[config.mk]
export PLATFORM = asap7
export DESIGN_NAME = pending_encoder8to3
export DESIGN_NICKNAME = d
export VERILOG_FILES = /design/src/rtl/pending_encoder8to3.sv
export SDC_FILE = /design/constraint.sdc
export NUM_CORES = 1
export LEC_CHECK = 0
export ABC_AREA = 1
export ABC_CLOCK_PERIOD_IN_PS = 230
export BUFFER_PORTS_ARGS = -buffer_cell BUFx2_ASAP7_75t_R
export CORE_AREA = 1 1 5.7 8.2
export CORNER = BC
export CTS_CLUSTER_SIZE = 20
export DETAILED_ROUTE_END_ITERATION = 10
export DIE_AREA = 0 0 6.7 9.2
export PLACE_DENSITY = 0.78
export SETUP_SLACK_MARGIN = 20.0
export SYNTH_ARGS = -nofsm -noshare
export SYNTH_HDL_FRONTEND = slang
export SYNTH_SLANG_ARGS = --single-unit
[constraint.sdc]
# times in ps, capacitances in fF
create_clock -name clk -period 230 [get_ports clk]
set_clock_uncertainty 20 [all_clocks]
set_input_delay 23 -clock clk [delete_from_list [all_inputs] [get_ports clk]]
set_output_delay 23 -clock clk [all_outputs]
set_load 2 [all_outputs]
[src/rtl/pending_encoder8to3.sv]
// Sequential 8-to-3 encoder: accumulates request bits and offers them one index at a time on a valid/ready handshake.
// Define PENC_ROUND_ROBIN_EN for rotating priority; otherwise the lowest pending index wins.
module pending_encoder8to3 (
  input  logic       clk,
  input  logic       rst,
  input  logic       clr,
  input  logic [7:0] d,
  input  logic       d_valid,
  output logic [2:0] y,
  output logic       y_valid,
  input  logic       y_ready,
  output logic [7:0] pending,
  output logic       overflow
);

  // state | meaning
  // IDLE  | nothing offered, y = 0
  // OFFER | y holds a pending index until accepted
  typedef enum logic {IDLE, OFFER} state_t;

  state_t     state_q, state_d;
  logic [2:0] y_d;
  logic [7:0] pending_d;
  logic       overflow_d;
  logic       accept;
  logic [7:0] offered_mask, accept_mask, remaining, req;
  logic [2:0] idle_start, next_start;

  // Search starts at 'start' and wraps 7 -> 0; the first set bit found wins.
  function automatic logic [2:0] select_idx(input logic [7:0] v, input logic [2:0] start);
    logic [2:0] idx;
    logic [2:0] sel;
    sel = 3'd0;
    for (int i = 7; i >= 0; i--) begin
      idx = start + 3'(i);
      if (v[idx]) sel = idx;
    end
    return sel;
  endfunction

`ifdef PENC_ROUND_ROBIN_EN
  logic [2:0] ptr_q, ptr_d;
  assign idle_start = ptr_q;
  assign next_start = y + 3'd1;
`else
  assign idle_start = 3'd0;
  assign next_start = 3'd0;
`endif

  assign y_valid = (state_q == OFFER);

  always_comb begin
    accept       = y_valid & y_ready;
    offered_mask = 8'b1 << y;
    accept_mask  = accept ? offered_mask : 8'h00;
    remaining    = pending & ~offered_mask;
    req          = d_valid ? d : 8'h00;

    state_d    = state_q;
    y_d        = y;
    pending_d  = (pending & ~accept_mask) | req;
    overflow_d = overflow | (|(req & pending & ~accept_mask));
`ifdef PENC_ROUND_ROBIN_EN
    ptr_d = ptr_q;
`endif

    if (clr) begin
      state_d    = IDLE;
      y_d        = 3'd0;
      pending_d  = 8'h00;
      overflow_d = 1'b0;
`ifdef PENC_ROUND_ROBIN_EN
      ptr_d = 3'd0;
`endif
    end else begin
      case (state_q)
        IDLE: begin
          y_d = 3'd0;
          if (|pending) begin
            y_d     = select_idx(pending, idle_start);
            state_d = OFFER;
          end
        end
        OFFER: begin
          if (accept) begin
`ifdef PENC_ROUND_ROBIN_EN
            ptr_d = y + 3'd1;
`endif
            // Re-select from the bits already pending; same-cycle re-requests wait for the next pass.
            if (|remaining) begin
              y_d = select_idx(remaining, next_start);
            end else begin
              y_d     = 3'd0;
              state_d = IDLE;
            end
          end
        end
        default: begin
          y_d     = 3'd0;
          state_d = IDLE;
        end
      endcase
    end
  end

  always_ff @(posedge clk or posedge rst) begin
    if (rst) begin
      state_q  <= IDLE;
      y        <= 3'd0;
      pending  <= 8'h00;
      overflow <= 1'b0;
`ifdef PENC_ROUND_ROBIN_EN
      ptr_q    <= 3'd0;
`endif
    end else begin
      state_q  <= state_d;
      y        <= y_d;
      pending  <= pending_d;
      overflow <= overflow_d;
`ifdef PENC_ROUND_ROBIN_EN
      ptr_q    <= ptr_d;
`endif
    end
  end

endmodule

==> run summary, run 1 <==
Violated checks -> negative hold slack
Yosys warnings -> 1
Gr usage total -> 0.0827
CP Buf/Inv Count -> 0
Routability cong. -> 0.507
ANT nets after route -> 0
Critical path capture point type -> flop
M3 WL -> 215 µm
Number of port buffers -> 25
Sequential cell area -> 4.93 µm²
Clock slew at reported path FFs -> 19 ps
Netlist cell types -> 23
Number of gates resized after cts -> 0
Status -> finished with violations
First-pass DRT Iterations -> 3
Slew at the pin closest to its max-slew limit -> 85.9 ps
Final worst path period share -> 0.874
Die area -> 61.6 µm²
Critical Path AT -> 199 ps
Headroom to the max-slew limit -> 0.731
DRT iter0 DRCs -> 41
Crit path cell chain -> NOR2x1 > AOI21x1 > NOR2x2 > NAND3x1 > AOI21x1 > OAI21x1
Setup crit start kind -> flop
Io pins -> 26
Final instance area -> 21.8 µm²
CP most frequent cell -> AOI21x1
Register bit count reported by yosys -> 13
Worst-skew pair later-pin latency -> 31 ps
Leak -> 10.5 nW
Ranking of synthesized cells by area -> DFFASRHQNx1 29%, OAI21x1 13%, AOI21x1 8.9%, NOR2x1 8.2%, NAND2x1 7.2%
Core area -> 32.6 µm²
Fin. Hold Viols -> 4
Sequential area share after synthesis -> 0.288
DR DRC count -> 0
CTS tree -> done
CP peak stage delay -> 67 ps
Max-cap viol count -> 0
Synth top area share -> 0.288
Drt wl/cell -> 1.59 µm
Die Wd -> 6.70 µm
Row Count -> 26
Chip Height -> 9.20 µm
Routed M4 length -> 29 µm
Largest net degree at the start of global routing -> 14
Final setup viols -> 0
Post-Syn Area -> 17.1 µm²
Final setup TNS -> 0 ps
Slew Viols, Final -> 0
Top_reg_cell synth -> DFFASRHQNx1
Detail-routed via count per cell -> 5.83
RSZ-0062 raised after global routing -> no
Peak supply drop -> 4060 µV
Placed inst area -> 20.7 µm²
Clk sinks -> 13
Yosys top cell by area -> DFFASRHQNx1
Inserted Diodes -> 0
Top Metal Used -> M5
Via count -> 1429
Final HPWL DP -> 311 µm
Critical path's top delay family -> flip-flops
Grt total ovfl -> 0
Filler cells -> 201
Initial Utilization -> 0.525
CP max FO -> 5
Crit Path Class -> flop to flop
CTS root buf -> BUFx2
Layout Nets -> 207
Syn_area_per_cell -> 0.120 µm²
Slowest-stage cell, CP -> DFFASRHQNx1
Min Hold Slack -> -1.26 ps
Share of layout cells above drive strength 1 -> 0.394
Asr flop ratio synth -> 1.00
Critical Path RT -> 228 ps
Fmax -> 4.97 GHz
Most frequent cell after synthesis -> OAI21x1
Area of the multi-input gates -> 10.6 µm²
Post-Synthesis Cells -> 143
Power Density -> 14500 nW/µm²
Vias in the first global route -> 1478
Global-route wire length before repair -> 650 µm
Fin crit period -> 201 ps
Wl on M2 -> 121 µm
CTS H-tree depth -> 1
Area grow syn2layout -> 27.6%
Worst hold path type -> input pin to async pin
Most instantiated cells after synthesis -> 19 x OAI21x1, 16 x NOR2x1, 14 x NAND2x1
CTS Buf Count -> 3
Max Buffers Root-to-Sink -> 2
Drt total wl -> 389 µm
## flip-flops by register name, indices dropped and copies added, names as in the netlist
signal    count
overflow      1
pending       8
y             3
y_valid       1
## metal layers
layer	vias up	GRT usage
M5	0	0.0392
M6	0	0
M1	549	-
M2	776	0.162
M4	20	0.0177
M7	-	0
M3	84	0.179
## worst register-to-register path: cells and delay by family, from the launching register on
family,cells,stage delay [ps]
compound gates,3,45
simple gates,3,55
flops,1,67
## layout make-up
class,count,share of cell area
well taps,52,0.0695
flip-flops and latches,13,0.226
clock buffers,4,0.0134
tie cells,13,0.0261
multi-input cells,103,0.484
repair buffers,37,0.124
inverters,23,0.0581
## where the power goes
| group | internal [mW] | total (mW) | leakage [nW] | switching, mW |
|---|---|---|---|---|
| Sequential | 0.0766 | 0.0994 | 1.44 | 0.0228 |
| Combinational | 0.0680 | 0.164 | 8.85 | 0.0960 |
| Clock | 0.0232 | 0.0534 | 0.174 | 0.0303 |
## path summary, 6_finish.rpt
path	from	to	slack, ps	cells past startpoint
max	y[0]	y[2]	29	6
min	rst	y[1]	-1	3
max reg2reg	y[0]	y[2]	29	6
min reg2reg	overflow	overflow	34	3
max in group asynchronous	rst	y[2]	174	3
min in group clk	clr	y_valid	0.5	4
## cell usage in the layout (no fill, tap or decap)
| master | n |
|---|---|
| BUFx2 | 41 |
| OAI21x1 | 19 |
| NOR2x1 | 16 |
| NAND2x1 | 14 |
| AOI21x1 | 13 |
| DFFASRHQNx1 | 13 |
| TIEHIx1 | 13 |
| INVx1 | 12 |
| AO21x1 | 11 |
| OA21x2 | 9 |
| AND2x2 | 9 |
| INVx2 | 7 |
| NOR2x2 | 4 |
| INVx4 | 3 |
| AND3x1 | 2 |
| NAND3x1 | 2 |
| AO21x2 | 1 |
| NAND2x2 | 1 |
| OR4x1 | 1 |
| AND4x1 | 1 |
| INVx3 | 1 |
## cell families (layout without fill, tap and decap cells)
group                  count (synthesis)  count (layout)  synth area share
other                                  1              13           0.00256
buffers and inverters                 26              64            0.0921
AOI/OAI and AO/OA                     53              53             0.334
and+or+nand+nor                       50              50             0.283
DFF                                   13              13             0.288
## timing repair
item	CTS	global route
setup buffers	0	0
hold buffers	12	0
endpoints found under the hold margin	24	0
## metrics by stage
step	util	instances	setup WS, ps	power, mW
after floorplan	-	155	41.7	0.232
after global placement	0.634	229	35.5	0.258
after detailed placement	0.634	229	34.1	0.260
after CTS	0.669	245	30.4	0.317
after global routing	0.669	245	24.5	0.327
final	0.669	245	28.9	0.317
Power figures use the tool's default switching activity.
==> inputs of run 2 (changes only) <==
Settings changed: CELL_PAD_IN_SITES_DETAIL_PLACEMENT set to 1, CELL_PAD_IN_SITES_GLOBAL_PLACEMENT set to 2, CORE_AREA 1 1 5.7 8.2 to 1 1 6.9 9.9, DIE_AREA 0 0 6.7 9.2 to 0 0 7.9 10.9, PLACE_DENSITY 0.78 to 0.83.
==> run 2 against run 1 <==
Compared with the run above:
- the run now ends clean
- die area increased by 40%
- clock-buffer cell count is the same
- sequential share of layout area down 0.44 points
- sequential power decreased by 0.7%
- core utilization shrank 23 points
- register-to-register slack about the same
- setup slack is essentially flat
- global-route usage fell by 1.9 points
- first-iteration DRC count down 59%
- power grew 0.70%
==> run summary, run 2 (synthesis results as in run 1) <==
Fin. Hold Viols -> 0 (-4)
Routability cong. -> 0.499 (-1.6%)
Fin crit period -> 201 ps (-0.0362 ps)
Largest regs -> pending: 8 flops, y: 3 flops
Max Buffers Root-to-Sink -> 2 (unchanged)
DRT iter0 DRCs -> 17 (-59%)
CTS tree -> done
DR DRC count -> 0 (unchanged)
Final setup viols -> 0 (unchanged)
# hold bufs at CTS -> 12 (unchanged)
Status -> finished, final reports clean
Post-layout util -> 0.442 (-0.228)
CP max FO -> 5 (unchanged)
Via count -> 1385 (-3.1%)
Layout Nets -> 208 (+0.48%)
Io pins -> 26 (unchanged)
Initial Utilization -> 0.339 (-0.185)
Number of port buffers -> 25 (unchanged)
Inserted Diodes -> 0 (unchanged)
Largest net degree at the start of global routing -> 14 (unchanged)
Chip Height -> 10.9 µm (+18%)
Critical Path RT -> 229 ps (about the same)
Crit Path Class -> flop to flop
Drt total wl -> 427 µm (+9.8%)
Setup crit start kind -> flop
Critical Path AT -> 200 ps (about the same)
Most flop-heavy register -> pending
Leak -> 10.5 nW (+0.65%)
Fin cells -> 258 (+5.3%)
Worst-skew pair later-pin latency -> 31 ps (about the same)
Commonest non-fill, non-tap cell in the layout -> BUFx2
Clock slew at reported path FFs -> 19 ps (about the same)
Final setup TNS -> 0 ps (unchanged)
Die Wd -> 7.90 µm (+18%)
Number of gates resized after cts -> 0 (unchanged)
ANT nets after route -> 0 (unchanged)
Detail-routed via count per cell -> 5.37 (-8.0%)
R2r setup slk -> 29 ps (about the same)
Grt total ovfl -> 0 (unchanged)
Final worst path period share -> 0.874 (about the same)
Setup bufs post-CTS -> 0 (unchanged)
CTS Buf Count -> 3 (unchanged)
Area grow syn2layout -> 30.2%
CTS H-tree depth -> 1 (unchanged)
Core area -> 50.4 µm² (+55%)
Largest register FFs -> 8 (unchanged)
Min Hold Slack -> 0.420 ps (+1.68 ps)
Worst hold path type -> input pin to flop
Max-cap viol count -> 0 (unchanged)
Vias in the first global route -> 1461 (-1.2%)
Fmax -> 4.97 GHz (about the same)
Critical path capture point type -> flop
Gr usage total -> 0.0642 (-0.0186)
Final HPWL DP -> 358 µm (+15%)
Power Density -> 14300 nW/µm² (-1.3%)
First-pass DRT Iterations -> 2 (-1)
Most frequent cells in the layout -> 41 x BUFx2, 19 x OAI21x1, 16 x NOR2x1
Drt wl/cell -> 1.66 µm (+4.2%)
Slew at the pin closest to its max-slew limit -> 89.2 ps (+3.29 ps)
Clk sinks -> 13 (unchanged)
Row Count -> 32 (+23%)
Global-route wire length before repair -> 683 µm (+5.1%)
Peak supply drop -> 4320 µV (+6.3%)
CTS root buf -> BUFx2
Slew Viols, Final -> 0 (unchanged)
Headroom to the max-slew limit -> 0.721 (-0.0103)
Die area -> 86.1 µm² (+40%)
RSZ-0062 raised after global routing -> no
Post-Place Cells -> 242 (+5.7%)
Share of layout cells above drive strength 1 -> 0.397 (+0.00312)
==> run 2: cell types whose count changed in the layout (fill, tap and decap cells not counted) <==
cell   before  now
BUFx3       0    1
==> run 2: stage by stage <==
| step | total power, mW | area, µm² | setup WS [ps] |
|---|---|---|---|
| floorplan | 0.232 | 17.6 | 41.7 |
| CTS | 0.321 | 22.3 | 29.2 |
| finish | 0.319 | 22.3 | 28.9 |
| detailed placement | 0.263 | 21.1 | 31.8 |
| global placement | 0.261 | 21.1 | 34.9 |
| global route | 0.330 | 22.3 | 23.8 |
==> run 2: worst max-delay path, stage by stage (launching register included) <==
cell	delay, ps
DFFASRHQNx1	67
NOR2x1	21
AOI21x1	20
INVx2	14
NAND2x1	8
NOR2x1	14
AOI21x1	11
OAI21x1	10
==> run 2: final cells by class <==
class	count	area (µm²)
clock buffer	4	0.292
fill	371	28.1
inverter	23	1.27
multi-input combinational	103	10.6
sequential	13	4.93
tap	64	1.87
tie	13	0.569
timing repair buffer	38	2.78
==> run 2: routing by layer <==
layer | vias to the layer above | wire length [µm] | GRT usage
M4 | 15 | 28 | 0.0156
M1 | 551 | - | -
M7 | - | 0 | 0
M6 | 0 | 0 | 0
M5 | 0 | 16 | 0.0215
M2 | 769 | 146 | 0.126
M3 | 50 | 236 | 0.145
==> run 2: worst paths after layout <==
check | startpoint | to | cells after the start
max | y[0] | y[2] | 7
max in group asynchronous | rst | pending[5] | 3
min reg2reg | overflow | overflow | 3
max reg2reg | y[0] | y[2] | 7
min | clr | y_valid | 4
min in group asynchronous | rst | overflow | 3
==> run 2: report_power, final <==
| group | internal [mW] | switching [mW] | leakage, nW | total, mW |
|---|---|---|---|---|
| logic | 0.0688 | 0.0978 | 8.92 | 0.167 |
| clock network | 0.0232 | 0.0307 | 0.174 | 0.0539 |
| registers | 0.0765 | 0.0221 | 1.44 | 0.0987 |
| total | 0.168 | 0.151 | 10.5 | 0.319 |
==> inputs of run 3 (changes only) <==
Settings changed: CELL_PAD_IN_SITES_DETAIL_PLACEMENT 1 to unset, CELL_PAD_IN_SITES_GLOBAL_PLACEMENT 2 to unset, CORE_AREA 1 1 6.9 9.9 to 1 1 5.7 8.2, DIE_AREA 0 0 7.9 10.9 to 0 0 6.7 9.2, PLACE_DENSITY 0.83 to 0.82.
==> run 3 against run 2 <==
Compared with the run above:
- the flow now finishes with violations (negative hold slack)
- sequential share of layout area increased by 0.37 points
- register-to-register slack about the same
- power decreased by 1.1%
==> run summary, run 3 (synthesis results as in run 1) <==
Status -> finished with violations
Violated checks -> negative hold slack
Leak -> 10.5 nW (about the same)
Drt total wl -> 381 µm (-11%)
Power Density -> 14400 nW/µm² (+0.50%)
Drt wl/cell -> 1.55 µm (-6.4%)
Total power -> 315 µW (-1.1%)
Vias in the first global route -> 1381 (-5.5%)
Final setup TNS -> 0 ps (unchanged)
Setup crit start kind -> flop
DRT iter0 DRCs -> 28 (+11)
Number of port buffers -> 25 (unchanged)
Final HPWL DP -> 312 µm (-13%)
Gr usage total -> 0.0810 (+0.0168)
Crit Path Class -> flop to flop
Share of layout cells above drive strength 1 -> 0.397 (unchanged)
CTS root buf -> BUFx2
CTS H-tree depth -> 1 (unchanged)
M3 usage -> 0.181 (+0.0359)
Io pins -> 26 (unchanged)
Final setup viols -> 0 (unchanged)
Fmax -> 5.00 GHz (+0.49%)
Grt total ovfl -> 0 (unchanged)
Most frequent cells in the layout -> 42 x BUFx2, 19 x OAI21x1, 16 x NOR2x1
Inserted Diodes -> 0 (unchanged)
Die Wd -> 6.70 µm (-15%)
Clock slew at reported path FFs -> 19 ps (about the same)
Final worst path period share -> 0.870 (-0.00429)
DR DRC count -> 0 (unchanged)
Slew Viols, Final -> 0 (unchanged)
CTS Buf Count -> 3 (unchanged)
Critical Path RT -> 229 ps (about the same)
GRT Max-Usage Layer -> M3
M4 Resource Use GR -> 0.0212 (+0.00565)
Core area -> 32.6 µm² (-35%)
ANT nets after route -> 0 (unchanged)
Peak supply drop -> 4380 µV (+1.3%)
Layout Nets -> 208 (unchanged)
Post-layout util -> 0.672 (+0.230)
Critical Path AT -> 199 ps (about the same)
Max Buffers Root-to-Sink -> 2 (unchanged)
Worst-skew pair later-pin latency -> 31 ps (about the same)
Die area -> 61.6 µm² (-28%)
M2 Resource Use GR -> 0.152 (+0.0257)
Min Hold Slack -> -0.708 ps (-1.13 ps)
Largest register FFs -> 8 (unchanged)
Worst hold path type -> input pin to async pin
Initial Utilization -> 0.525 (+0.185)
Slew at the pin closest to its max-slew limit -> 83.6 ps (-5.63 ps)
Filler cells -> 213 (-43%)
Max-cap viol count -> 0 (unchanged)
CP max FO -> 5 (unchanged)
Fin crit period -> 200 ps (-0.987 ps)
Critical path capture point type -> flop
Largest regs -> pending: 8 flops, y: 3 flops
First-pass DRT Iterations -> 3 (+1)
Clk sinks -> 13 (unchanged)
Detail-routed via count per cell -> 5.77 (+7.5%)
Headroom to the max-slew limit -> 0.739 (+0.0176)
Most flop-heavy register -> pending
Row Count -> 26 (-19%)
RSZ-0062 raised after global routing -> no
Fin. Hold Viols -> 6 (+6)
CTS tree -> done
Largest net degree at the start of global routing -> 14 (unchanged)
Via count -> 1419 (+2.5%)
Chip Height -> 9.20 µm (-16%)
Routability cong. -> 0.495 (-0.74%)
Commonest non-fill, non-tap cell in the layout -> BUFx2
Area grow syn2layout -> 28.1%
Global-route wire length before repair -> 625 µm (-8.5%)
Worst r2r path cells -> 6 (-1)
run 3: cell types whose count changed in the layout (fill, tap and decap cells not counted):
cell	delta
BUFx3	-1
BUFx2	+1
run 3: worst paths after layout:
check / start / end / slack, ps
setup / recovery: y[0] / y_valid / 30
hold / removal: rst / y[1] / -0.7
setup reg to reg: y[0] / y_valid / 30
hold reg to reg: overflow / overflow / 34
max in group asynchronous: rst / pending[5] / 175
min in group clk: d[6] / pending[6] / 1
run 3: per-stage QoR:
stage          setup slack [ps]  instance area, µm²  std cells
3_3_place_gp               35.9                20.7        229
4_1_cts                    29.4                21.8        244
6_report                   29.9                21.9        246
3_5_place_dp               32.1                20.7        229
2_1_floorplan              41.7                17.6        155
5_1_grt                    24.3                21.9        246
run 3: cell type report:
type	count	area, µm²	share of cell area
tie cells	13	0.569	0.0260
repair buffers	38	2.77	0.126
clock buffers	4	0.292	0.0133
well taps	52	1.52	0.0692
flip-flops and latches	13	4.93	0.225
multi-input cells	103	10.6	0.482
inverters	23	1.27	0.0579
run 3: where the power goes:
part           internal [mW]  switching [mW]  leakage (nW)
registers             0.0766          0.0224          1.44
logic                 0.0680          0.0957          8.91
clock network         0.0232          0.0297         0.174
run 3: metal layers:
layer | vias to the layer above | wire (µm)
M1 | 551 | -
M2 | 763 | 115
M3 | 83 | 219
M4 | 22 | 27
M5 | 0 | 19
M6 | 0 | 0
M7 | - | 0
run 3: what timing repair did:
action                                 4_1_cts  5_1_grt
setup buffers                                0        0
hold buffers                                11        2
gates resized for setup                      0        0
endpoints found under the hold margin       23        1
run 3: critical path, cell delays in order (launching register included):
cell         delay, ps
DFFASRHQNx1         67
NOR2x1              21
AOI21x1             24
NOR2x2              16
NAND3x1             16
NOR2x1              12
AOI21x1             10
